$ cat src/rtl/demux1to24_collector.sv
// demux1to24_collector: scatters tagged words into 24 registered lanes and holds each full frame until it is acknowledged.
module demux1to24_collector #(
  parameter int DATA_WIDTH = 12
) (
  input  logic                  clk,
  input  logic                  reset,
  input  logic                  clear,
  input  logic                  in_valid,
  output logic                  in_ready,
  input  logic [DATA_WIDTH-1:0] in_data,
  input  logic [4:0]            in_sel,
  output logic [DATA_WIDTH-1:0] out0,
  output logic [DATA_WIDTH-1:0] out1,
  output logic [DATA_WIDTH-1:0] out2,
  output logic [DATA_WIDTH-1:0] out3,
  output logic [DATA_WIDTH-1:0] out4,
  output logic [DATA_WIDTH-1:0] out5,
  output logic [DATA_WIDTH-1:0] out6,
  output logic [DATA_WIDTH-1:0] out7,
  output logic [DATA_WIDTH-1:0] out8,
  output logic [DATA_WIDTH-1:0] out9,
  output logic [DATA_WIDTH-1:0] out10,
  output logic [DATA_WIDTH-1:0] out11,
  output logic [DATA_WIDTH-1:0] out12,
  output logic [DATA_WIDTH-1:0] out13,
  output logic [DATA_WIDTH-1:0] out14,
  output logic [DATA_WIDTH-1:0] out15,
  output logic [DATA_WIDTH-1:0] out16,
  output logic [DATA_WIDTH-1:0] out17,
  output logic [DATA_WIDTH-1:0] out18,
  output logic [DATA_WIDTH-1:0] out19,
  output logic [DATA_WIDTH-1:0] out20,
  output logic [DATA_WIDTH-1:0] out21,
  output logic [DATA_WIDTH-1:0] out22,
  output logic [DATA_WIDTH-1:0] out23,
  output logic [23:0]           fill_mask,
  output logic                  out_valid,
  input  logic                  out_ack,
  output logic                  frame_done,
  output logic                  sel_err
);
  typedef enum logic {FILL, HOLD} state_t;
  state_t state, state_n;
  logic xfer, wr, done;
  logic [23:0] mask_n;
  logic [DATA_WIDTH-1:0] lanes [24];
  assign in_ready = state == FILL && !reset;
  assign out_valid = state == HOLD;
  // clear wins over any simultaneous write or completion
  always_comb begin
    xfer = in_valid && in_ready;
    wr = xfer && !clear && in_sel < 5'd24;
    mask_n = fill_mask | (wr ? 24'd1 << in_sel : 24'd0);
    done = wr && &mask_n;
    state_n = clear ? FILL : state == FILL ? (done ? HOLD : FILL) : (out_ack ? FILL : HOLD);
  end
  always_ff @(posedge clk) begin
    if (reset) begin
      state <= FILL;
      fill_mask <= '0;
      frame_done <= 1'b0;
      sel_err <= 1'b0;
    end else begin
      state <= state_n;
      fill_mask <= (clear || (state == HOLD && out_ack)) ? '0 : mask_n;
      frame_done <= done;
      sel_err <= xfer && !clear && in_sel >= 5'd24 && in_sel <= 5'd30;
    end
  end
  for (genvar i = 0; i < 24; i++) begin : g_lane
    always_ff @(posedge clk) begin
      if (reset) lanes[i] <= '0;
      else if (wr && in_sel == 5'(i)) lanes[i] <= in_data;
    end
  end
  assign out0 = lanes[0];   assign out1 = lanes[1];   assign out2 = lanes[2];   assign out3 = lanes[3];
  assign out4 = lanes[4];   assign out5 = lanes[5];   assign out6 = lanes[6];   assign out7 = lanes[7];
  assign out8 = lanes[8];   assign out9 = lanes[9];   assign out10 = lanes[10]; assign out11 = lanes[11];
  assign out12 = lanes[12]; assign out13 = lanes[13]; assign out14 = lanes[14]; assign out15 = lanes[15];
  assign out16 = lanes[16]; assign out17 = lanes[17]; assign out18 = lanes[18]; assign out19 = lanes[19];
  assign out20 = lanes[20]; assign out21 = lanes[21]; assign out22 = lanes[22]; assign out23 = lanes[23];
endmodule

$ cat config.mk
export PLATFORM = asap7
export DESIGN_NAME = demux1to24_collector
export DESIGN_NICKNAME = d
export VERILOG_FILES = /design/src/rtl/demux1to24_collector.sv
export SDC_FILE = /design/constraint.sdc
export NUM_CORES = 1
export LEC_CHECK = 0
export BUFFER_PORTS_ARGS = -buffer_cell BUFx2_ASAP7_75t_R
export CAP_MARGIN = 20
export CORE_UTILIZATION = 40
export CORNER = BC
export CTS_BUF_LIST = BUFx16f_ASAP7_75t_R
export CTS_CLUSTER_DIAMETER = 8
export DETAILED_ROUTE_END_ITERATION = 8
export PLACE_DENSITY = 0.66
export SYNTH_ARGS = -nofsm -noshare
export SYNTH_HDL_FRONTEND = slang
export SYNTH_SLANG_ARGS = --single-unit
export TNS_END_PERCENT = 20
$ cat constraint.sdc
# times in ps, capacitances in fF
create_clock -name clk -period 240 [get_ports clk]
set_clock_uncertainty 15 [all_clocks]
set_input_delay 36 -clock clk [delete_from_list [all_inputs] [get_ports clk]]
set_output_delay 36 -clock clk [all_outputs]
set_load 1 [all_outputs]
Yosys cells after proc, flatten, opt, wreduce, memory -nomap -nowiden
Memories as Yosys holds them, arrays and structs flattened.
Index checks and enable logic that the tools add are counted.
{ "totals": {"regBits": 27, "mem_bits_rw": 288, "input_bits": 22, "out_inout_bits": 316, "wordCells": 199, "n_memories": 1} }
{ "mem_list": {"columns": ["name", "words", "word_bits", "rd", "rd_ports_with_merged_regs", "write_ports", "line", "text"], "rows": [
  ["lanes", 24, 12, 24, 0, 24, "46", "logic [DATA_WIDTH-1:0] lanes [24];"]
]} }
{ "op_classes": {"n_lt_le_gt_ge": 3, "eq_ne": 23, "n_shift": 1, "n_mux": 102, "bitwise": 26, "n_reduce_logical": 39} }
{ "op_table": {"columns": ["operator", "count"], "rows": [
  ["2-to-1 mux 12 bit", 24],
  ["2-to-1 mux 1 bit", 77],
  ["equality test 5 x 4 -> 1 bit (second input constant)", 8],
  ["equality test 5 bit (second input constant)", 8],
  ["logical AND 1 bit", 32],
  ["2-to-1 mux 24 bit", 1],
  ["OR 1 bit", 24],
  ["OR 24 bit", 1],
  ["AND reduction 24 bit", 1],
  ["left shift 1 x 5 -> 24 bit (first input constant)", 1],
  ["equality test 5 x 3 -> 1 bit (second input constant)", 4],
  ["equality test 5 x 2 -> 1 bit (second input constant)", 2],
  ["equality test 5 x 1 -> 1 bit (second input constant)", 1],
  ["greater-or-equal comparator 5 bit (second input constant)", 1],
  ["<= comparator 5 bit (second input constant)", 1],
  ["logical NOT 5 bit", 1],
  ["less-than comparator 5 bit (second input constant)", 1],
  ["OR reduction 2 bit", 2],
  ["logical NOT 1 bit", 2],
  ["logical OR 1 bit", 1],
  ["NOT 1 bit", 1]
]} }

Logic depth before layout (Yosys ltp)
Gate-level depths: netlist of the first run.
{ "logic_depth": {"depth_word": 11, "ltp_mapped": 9, "ltp_nobuf": 7} }

Least setup slack after synthesis of the first run
Ideal clock, no wire load.
{ "synth_path": {"path_kind": "reg2reg", "startpoint": "register state, in the netlist out_valid", "endpoint": "register state, in the netlist out_valid", "setup_ps": 14.0, "arrival_time_ps": 222.2, "required_ps": 211.0, "slack_ps": -11.2, "stages_incl_launch_ff": 9, "path_buffers": 1, "synth_period_minus_slack_ps": 251.2, "path_cell_list": "DFFHQNx1 -> NAND2x1 -> OR5x1 -> OR3x1 -> BUFx3 -> AO22x1 -> OR3x1 -> OR4x1 -> AOI21x1"} }
{ "synth_via": {"elab_chain_len": 11} }
{ "synth_lines": {"columns": ["item", "line", "text"], "rows": [
  ["start, declared", "43", "state_t state, state_n;"],
  ["start signal, assigned", "64", "state <= state_n;"],
  ["NOT 1 bit", null, null],
  ["logical AND 1 bit", "47", "assign in_ready = state == FILL && !reset;"],
  ["logical AND 1 bit", "51", "xfer = in_valid && in_ready;"],
  ["logical AND 1 bit (2 in a row)", "52", "wr = xfer && !clear && in_sel < 5'd24;"],
  ["2-to-1 mux 24 bit", "53", "mask_n = fill_mask | (wr ? 24'd1 << in_sel : 24'd0);"],
  ["OR 24 bit", "53", null],
  ["AND reduction 24 bit", "54", "done = wr && &mask_n;"],
  ["logical AND 1 bit", "54", null],
  ["2-to-1 mux 1 bit", "55", "state_n = clear ? FILL : state == FILL ? (done ? HOLD : FILL) : (out_ack ? FILL : HOLD);"],
  ["2-to-1 mux 1 bit (*)", "55", null]
]} }
Mark *: on every way between the ends. The rest lies on a longest branch, timed or not.
A chain may end at the register's enable or synchronous reset.

Final worst setup path of the first run
Same ends and word-level chain as after synthesis.

==> metrics.md, run 1 <==
| Metric | Value |
|---|---|
| Setup-violating endpoint count in the final report | 0 |
| Post-detailed-route wirelength per cell | 2.368 µm |
| Yosys warning count | 1 |
| Row cnt | 79 |
| Critical path launch point type | flip-flop |
| Cell taking the most area after synthesis | DFFHQNx1 |
| Wire length of the first global-routing pass | 7.331 mm |
| Type of the worst setup path | reg2reg |
| Class of the most critical hold timing path | in2reg |
| Multi-input logic area | 67.52 µm² |
| Worst slew margin | 2.212% |
| Number of nets in the finished design | 1943 |
| Critical hold path startpoint | in_data[2] |
| DRT Pass-1 Iters | 4 |
| End of the worst hold path | lanes[0][50] |
| Total number of clock tree sinks | 315 |
| Setup slack of the worst register-to-register path | 4 ps |
| Endpoint of the lowest-slack register-to-register path | out_valid |
| Max-cap violations | 0 |
| Post-Synthesis Mean Instance Area | 0.1189 µm² |
| Overall global routing resource usage | 10.33% |
| Syn Nets | 1603 |
| Post-synthesis sequential area ratio | 48.87% |
| Clock transition at the register clock pins on the worst setup and hold paths after CTS | 17 ps |
| Cell area power density | 18210 nW/µm² |
| Post-layout instance area | 231.8 µm² |
| Total via count after detailed routing | 14240 |
| Outcome | finished, final reports clean |
| DRC marker count from the first detailed-route iteration | 362 |
| Pleak | 165.8 nW |
| Share of final-layout standard cells stronger than drive strength 1 | 34.81% |
| Achievable Freq | 4241 MHz |
| Post-Synthesis Cells | 1581 |
| Most crowded layer after global routing | M2 |
| M2 layer usage reported by global route | 24.40% |
| Die W | 23.68 µm |
| Worst-case hold slack | 8.103 ps |
| Highest fanout seen on the critical path | 4 |
| Die Outline Area | 560.6 µm² |
| Port-buffer cells | 337 |
| Number of antenna repair diodes | 0 |
| Vias in the first global route | 12930 |
| HPWL reported at the end of detailed placement | 3.413 mm |
| Dominant cell by count in the synthesized netlist | INVx1 |
| Post-synthesis instance area | 188.0 µm² |
| Post-DP Area | 217.8 µm² |
| Number of filler cells placed in the layout | 2345 |
| Largest net degree at the start of global routing | 95 |
| IO Pins | 338 |
| Shortest period the worst path allows | 235.8 ps |
| Slew at the pin closest to its max-slew limit | 312.9 ps |
| M4 demand-to-capacity share in global routing | 3.284% |
| Worst reg2reg path depth | 7 |
| WP data arrival | 270 ps |
| Part of the cycle the worst path needs | 98.24% |
| Clock buffer count from CTS | 25 |
| Fraction of registers with async set/reset | 0% |
| Commonest cells in the netlist | INVx1 (456), DFFHQNx1 (315), AO21x1 (183), OA21x2 (163), OR3x1 (138) |
| Max-slew violations | 0 |
| Most used flip-flop cell after synthesis | DFFHQNx1 |
| Clk Latency, worst-skew pair | 59 ps |
| Total DRC errors in the routed layout | 0 |
| Root buffer selected by CTS | BUFx16f |
| Core area | 460.7 µm² |
| Number of vias per cell after detailed routing | 6.791 |
| Overall routed net length | 4.965 mm |
| Utilization of the core after routing | 50.31% |
| Post-synth top area share | 48.87% |
| Worst supply voltage drop on vdd | 11.98 mV |
| Flip-flop and latch count after synthesis | 315 |
| Layout overhead on the synthesized area | 23.33% |
| Antenna Violating Nets Remaining | 0 |
| Final Hold Viols | 0 |
| CTS tree | done |
| Depth of the worst hold-timing path | 2 |
| Global routing usage on M3 | 20.28% |
| Storage element area | 91.87 µm² |
| Total Neg Setup Slack | 0 ps |
| Starting Density | 40.79% |
| Ranking of synthesized cells by area | DFFHQNx1 (49%), INVx1 (11%), OA21x2 (8.9%), AO21x1 (8.5%), OR3x1 (6.4%) |
| Critical path capture point type | flip-flop |
| Die Span Y | 23.68 µm |
| H-tree Lvls | 1 |
| R2R Path Start | out_valid |
| Max clock buf depth | 3 |
| GRT overflow | 0 |
| Routability Congestion | 0.5822 |
| Worst endpoint required time | 275 ps |
| Library cells used by synthesis | 23 |
[per-stage QoR]
| step | setup WS [ps] | total power, mW | std cells |
|---|---|---|---|
| after floorplan | -4.704 | 2.192 | 1581 |
| after global placement | -21.90 | 2.246 | 2047 |
| after detailed placement | -23.36 | 2.247 | 2047 |
| after CTS | 1.214 | 4.238 | 2095 |
| after global routing | -0.5765 | 4.307 | 2097 |
| final | 4.225 | 4.221 | 2097 |
[how the worst max path moves through the flow]
stage,startpoint,depth (start not counted),slack [ps],end
4_1_cts,out_valid,7,1,out_valid
6_report,out_valid,7,4,out_valid
5_1_grt,out_valid,7,-0.6,out_valid
2_1_floorplan,out_valid,8,-5,out_valid
3_5_place_dp,reset,8,-23,out_valid
3_3_place_gp,reset,8,-22,out_valid
[layout make-up]
type,instances,share of cell area (%)
Sequential cell,315,39.63
Tap cell,158,1.988
Timing Repair Buffer,436,14.86
Inverter,456,8.611
Clock buffer,25,3.459
Clock inverter,20,2.327
Multi-Input combinational cell,687,29.13
[state kept, by name, summed over array words and instances (netlist names)]
register,cells
sel_err,1
fill_mask,24
lanes,288
frame_done,1
out_valid,1
[cells in the final DEF, fill, tap and decap left out, drive strengths merged, types with 7 or more instances in the layout]
master	instances
NAND2	14
CKINVDC	12
AND2	15
AO32	24
OA21	163
OR2	7
OR3	138
NOR2	17
AO21	183
OAI21	84
DFFHQN	315
INV	464
AOI21	18
BUF	461
[report_power, final]
part / internal, mW / switching, mW / total, mW / leakage (nW)
Combinational: 0.0543 / 0.124 / 0.179 / 103
Sequential: 2.00 / 0.00632 / 2.00 / 52.0
Clock: 1.06 / 0.984 / 2.04 / 10.8
[critical path, cell delays in order, from the launching register on]
cell and delay, ps:
DFFHQNx2 51, NAND2x2 10, OR5x1 39, OA21x2 22, OR4x1 25, OR4x1 26, OR4x1 29, AOI21x1 10
[metal layers]
layer	wire, µm	share of wire, %
M2	1936	39
M3	2283	46
M4	528	11
M5	213	4.3
M6	0	0
M7	3	0.060
[cells by family after synthesis]
group | Yosys count | share of synthesized area (%)
AO/OA/AOI/OAI | 479 | 25.68
AND/OR/NAND/NOR | 208 | 10.05
buffers and inverters | 579 | 15.41
flip-flops | 315 | 48.87
[timing repair]
item / 4_1_cts / 5_1_grt
setup buffers: 0 / 2
endpoints found under the setup margin: 2 / 2
resized for setup: 1 / 2
pin swaps: 4 / 6
hold buffers: 3 / 0
endpoints found under the hold margin: 5 / 0
Power figures use the tool's default switching activity.
==> inputs of run 2 (changes only) <==
CTS_BUF_LIST = BUFx8_ASAP7_75t_R   (was BUFx16f_ASAP7_75t_R)
==> metrics.md, run 2 (synthesized netlist as in run 1, its figures left out) <==
| Metric | Value |
|---|---|
| Setup-violating endpoint count in the final report | 0 |
| Core area | 460.7 µm² |
| Post-detailed-route wirelength per cell | 2.362 µm |
| Overall power after layout | 3.867 mW |
| Die W | 23.68 µm |
| CTS tree | done |
| Highest fanout seen on the critical path | 6 |
| Worst endpoint required time | 280 ps |
| Starting Density | 40.79% |
| Cell area power density | 16950 nW/µm² |
| Max-slew violations | 0 |
| IO Pins | 338 |
| Class of the most critical hold timing path | in2reg |
| Critical path capture point type | flip-flop |
| Layout overhead on the synthesized area | 21.41% |
| Largest reg by FF count | lanes |
| Final Non-Filler Cells | 2117 |
| Outcome | finished, final reports clean |
| Total net switching power | 0.8570 mW |
| Slew at the pin closest to its max-slew limit | 246.2 ps |
| Root buffer selected by CTS | BUFx8 |
| Utilization of the core after routing | 49.53% |
| Type of the worst setup path | reg2reg |
| Commonest non-fill, non-tap cell in the layout | INVx1 |
| Largest net degree at the start of global routing | 95 |
| Net switching share of the total power | 22.16% |
| Max-cap violations | 0 |
| Pleak | 163.4 nW |
| Part of the cycle the worst path needs | 98.84% |
| Die Outline Area | 560.6 µm² |
| Share of final-layout standard cells stronger than drive strength 1 | 34.97% |
| Most used cells in the layout excluding fill and tap cells | INVx1 (466), BUFx2 (339), DFFHQNx1 (314) |
| Clock buffer count from CTS | 39 |
| Vias in the first global route | 13100 |
| Max FFs per register | 288 |
| Antenna Violating Nets Remaining | 0 |
| Dpl cells | 2047 |
| Worst supply voltage drop on vdd | 8.356 mV |
| Regs by FF count | lanes x288, fill_mask x24 |
| Total via count after detailed routing | 14260 |
| H-tree Lvls | 2 |
| Number of antenna repair diodes | 0 |
| DRT Pass-1 Iters | 4 |
| Combinational cell fraction of total power | 4.7% |
| HPWL reported at the end of detailed placement | 3.413 mm |
| DRC marker count from the first detailed-route iteration | 313 |
| Register share of total power | 51.9% |
| Overall global routing resource usage | 10.46% |
| Internal power | 3.010 mW |
| Clock Power Share | 43.4% |
| Die Span Y | 23.68 µm |
| Setup slack of the worst register-to-register path | 3 ps |
| Clock transition at the register clock pins on the worst setup and hold paths after CTS | 12 ps |
| Wire length of the first global-routing pass | 7.374 mm |
| Worst slew margin | 23.06% |
| Total DRC errors in the routed layout | 0 |
| Worst-case hold slack | 6.597 ps |
| Number of nets in the finished design | 1958 |
| Total number of clock tree sinks | 315 |
| Max clock buf depth | 3 |
| Port-buffer cells | 337 |
| Number of vias per cell after detailed routing | 6.738 |
| WP data arrival | 277 ps |
| Achievable Freq | 4215 MHz |
| Critical path launch point type | flip-flop |
| Clk Latency, worst-skew pair | 63 ps |
| GRT overflow | 0 |
| Routability Congestion | 0.5822 |
| Overall routed net length | 5.000 mm |
| Row cnt | 79 |
| Final Hold Viols | 0 |
| Shortest period the worst path allows | 237.2 ps |
-- run 2: cell count changes in the layout (fill, tap and decap cells not counted), sizes merged --
cell and delta:
BUF +26, CKINVDC -12, INV +6
-- run 2: per-stage QoR --
step                setup TNS (ps)  instance area, µm²  worst slack (ps)
floorplan                   -8.650               188.2            -4.704
global placement            -421.6               217.8            -21.90
detailed placement          -572.9               217.8            -23.36
CTS                              0               227.5             1.279
global route               -0.1798               228.2           -0.1798
finish                           0               228.2             2.776
-- run 2: worst max-delay path, stage by stage (launching register included) --
cell	delay (ps)
DFFHQNx2	50
AND2x4	22
AND5x2	32
AOI21x1	10
OR5x1	33
OR4x1	25
OR4x1	30
AOI21x1	10
-- run 2: path summary, 6_finish.rpt --
kind	start	depth (start not counted)	end
setup / recovery	out_valid	7	out_valid
hold reg to reg	fill_mask[19]	1	fill_mask[19]
hold / removal	in_data[11]	2	lanes[2][59]
setup reg to reg	out_valid	7	out_valid
-- run 2: area by class of cell --
type | instances | area [µm²]
clock buffer | 50 | 8.748
clock inverter | 14 | 0.7290
fill | 2355 | 232.5
inverter | 456 | 19.96
multi-input combinational | 687 | 67.52
sequential | 315 | 91.87
tap | 158 | 4.607
timing repair buffer | 437 | 34.76
-- run 2: timing repair --
action / CTS / global route
hold endpoints to repair: 6 / 0
endpoints found under the setup margin: 2 / 2
resized for setup: 1 / 2
setup buffers: 0 / 3
hold buffers: 3 / 0
pin swaps: 4 / 6
-- run 2: power by group through the flow --
stage	sequential [mW]	combinational [mW]	clock, mW
after floorplan	2.07	0.124	0
final	2.01	0.181	1.68
after global placement	2.07	0.178	0
after global routing	2.01	0.190	1.76
after detailed placement	2.07	0.178	0
after CTS	2.01	0.180	1.69
-- run 2: per-layer routing --
metal  wire, µm  global-route usage, %
M2         1897                  23.95
M3         2309                  20.41
M4          558                  4.086
M5          230                  2.852
M6            0                      0
M7            3                      0
==> inputs of run 3 (changes only) <==
CTS_BUF_LIST = BUFx4_ASAP7_75t_R BUFx8_ASAP7_75t_R BUFx16f_ASAP7_75t_R   (was BUFx8_ASAP7_75t_R)
GPL_TIMING_DRIVEN = 0   (was not set)
clock period = 190 ps   (was 240 ps; I/O delays follow)
==> metrics.md, run 3 (synthesized netlist as in run 1, its figures left out) <==
| Metric | Value |
|---|---|
| H-tree Lvls | 1 |
| Root buffer selected by CTS | BUFx8 |
| Largest net degree at the start of global routing | 26 |
| Shortest period the worst path allows | 243.1 ps |
| Part of the cycle the worst path needs | 127.9% |
| Total number of clock tree sinks | 315 |
| Number of vias per cell after detailed routing | 6.823 |
| Regs by FF count | lanes x288, fill_mask x24 |
| Cell-by-cell listing of the critical path | NAND2x2 > OR5x2 > OR3x1 > AO22x1 > AO221x1 > OR4x1 > AOI21x1 |
| Critical path launch point type | flip-flop |
| Cell area power density | 21270 nW/µm² |
| Max-cap violations | 0 |
| Combinational cell fraction of total power | 5.4% |
| Starting Density | 40.79% |
| Row cnt | 79 |
| Die Span Y | 23.68 µm |
| Number of antenna repair diodes | 0 |
| Die Outline Area | 560.6 µm² |
| Total net switching power | 1.377 mW |
| Unrepaired setup endpoints after global routing | yes |
| Outcome | complete, but fails checks |
| Final Hold Viols | 0 |
| Worst supply voltage drop on vdd | 11.02 mV |
| Overall routed net length | 5.585 mm |
| Critical path capture point type | flip-flop |
| DRT Pass-1 Iters | 4 |
| Number of nets in the finished design | 2076 |
| Wire length of the first global-routing pass | 8.094 mm |
| Antenna Violating Nets Remaining | 0 |
| Final WS setup | -53.06 ps |
| Violated checks | setup timing |
| Post-detailed-route wirelength per cell | 2.507 µm |
| Worst slew margin | 79.90% |
| Clock buffer count from CTS | 23 |
| Overall global routing resource usage | 11.55% |
| Critical hold path startpoint | in_sel[2] |
| Max clock buf depth | 3 |
| GRT overflow | 0 |
| Worst path slowest cell | DFFHQNx2 |
| Type of the worst setup path | reg2reg |
| Class of the most critical hold timing path | in2reg |
| Routability Congestion | 0.5810 |
| Most used cells in the layout excluding fill and tap cells | INVx1 (455), BUFx2 (455), DFFHQNx1 (314) |
| Utilization of the core after routing | 53.32% |
| CTS tree | done |
| Vias in the first global route | 13910 |
| WP data arrival | 289 ps |
| DRC marker count from the first detailed-route iteration | 334 |
| Net switching share of the total power | 26.36% |
| R2R Path Start | out_valid |
| Share of final-layout standard cells stronger than drive strength 1 | 39.52% |
| Core area | 460.7 µm² |
| Total DRC errors in the routed layout | 0 |
| Achievable Freq | 4114 MHz |
| Port-buffer cells | 334 |
| Worst-case hold slack | 3.227 ps |
| Total via count after detailed routing | 15200 |
| Clock transition at the register clock pins on the worst setup and hold paths after CTS | 15 ps |
| Slew at the pin closest to its max-slew limit | 64.32 ps |
| HPWL reported at the end of detailed placement | 3.950 mm |
| Timing startpoint of the critical path | out_valid |
| Largest reg by FF count | lanes |
| Clk Latency, worst-skew pair | 72 ps |
| Setup-violating endpoint count in the final report | 275 |
| Delay of the slowest critical-path stage | 51 ps |
| IO Pins | 338 |
| Die W | 23.68 µm |
| Worst endpoint required time | 235 ps |
| Highest fanout seen on the critical path | 5 |
| Max-slew violations | 0 |
| Internal power | 3.847 mW |
| Max FFs per register | 288 |
| Register share of total power | 48.4% |
| Pleak | 183.5 nW |
| Layout overhead on the synthesized area | 30.70% |
| Clock Power Share | 46.2% |
run 3: power by group through the flow:
stage	registers [mW]	clock network (mW)	logic [mW]
finish	2.53	2.41	0.284
detailed placement	2.61	0	0.236
global placement	2.61	0	0.236
CTS	2.53	2.42	0.275
floorplan	2.61	0	0.159
global route	2.53	2.49	0.294
run 3: metal layers:
layer	vias to the layer above	share of wire (%)	GRT usage (%)	wire (µm)
M1	5838	-	-	-
M2	8043	38	26.44	2129
M3	1050	47	23.26	2630
M4	270	10	3.436	563
M5	0	4.7	3.231	262
M6	0	0	0	0
M7	-	0	0	0
run 3: final cells by class:
cell class	instances	area, µm²
clock buffer	25	7.436
buffer	119	13.46
tap	158	4.607
multi-input combinational	687	68.89
sequential	315	91.87
fill	2358	215.1
inverter	456	19.97
clock inverter	16	4.141
timing repair buffer	452	35.28
run 3: timing repair:
action,CTS,global route
setup buffers,25,14
gates cloned,5,6
hold endpoints to repair,300,6
gates resized for setup,141,63
pin swaps,52,48
hold buffers,66,3
endpoints found under the setup margin,293,309
run 3: per-stage QoR:
stage | setup WS [ps] | std cells | cell area (µm²) | power [mW] | setup TNS (ps)
4_1_cts | -59.74 | 2207 | 241.8 | 5.227 | -4753
6_report | -53.06 | 2228 | 245.7 | 5.224 | -4884
2_1_floorplan | -54.44 | 1581 | 189.2 | 2.771 | -5134
3_5_place_dp | -79.79 | 2073 | 218.2 | 2.850 | -11456
5_1_grt | -56.29 | 2228 | 245.7 | 5.314 | -6090
3_3_place_gp | -79.81 | 2073 | 218.2 | 2.849 | -11194
run 3: path summary, 6_finish.rpt:
kind	end	cells after the start	slack (ps)
min reg2reg	fill_mask[8]	1	24
min	fill_mask[5]	6	3
max	out_valid	7	-53
max reg2reg	out_valid	7	-53
run 3: critical path, delay by kind of cell (launching register included):
kind               cells  cell delay [ps]
AOI/OAI and AO/OA      3               55
and+or+nand+nor        4              112
DFF                    1               51
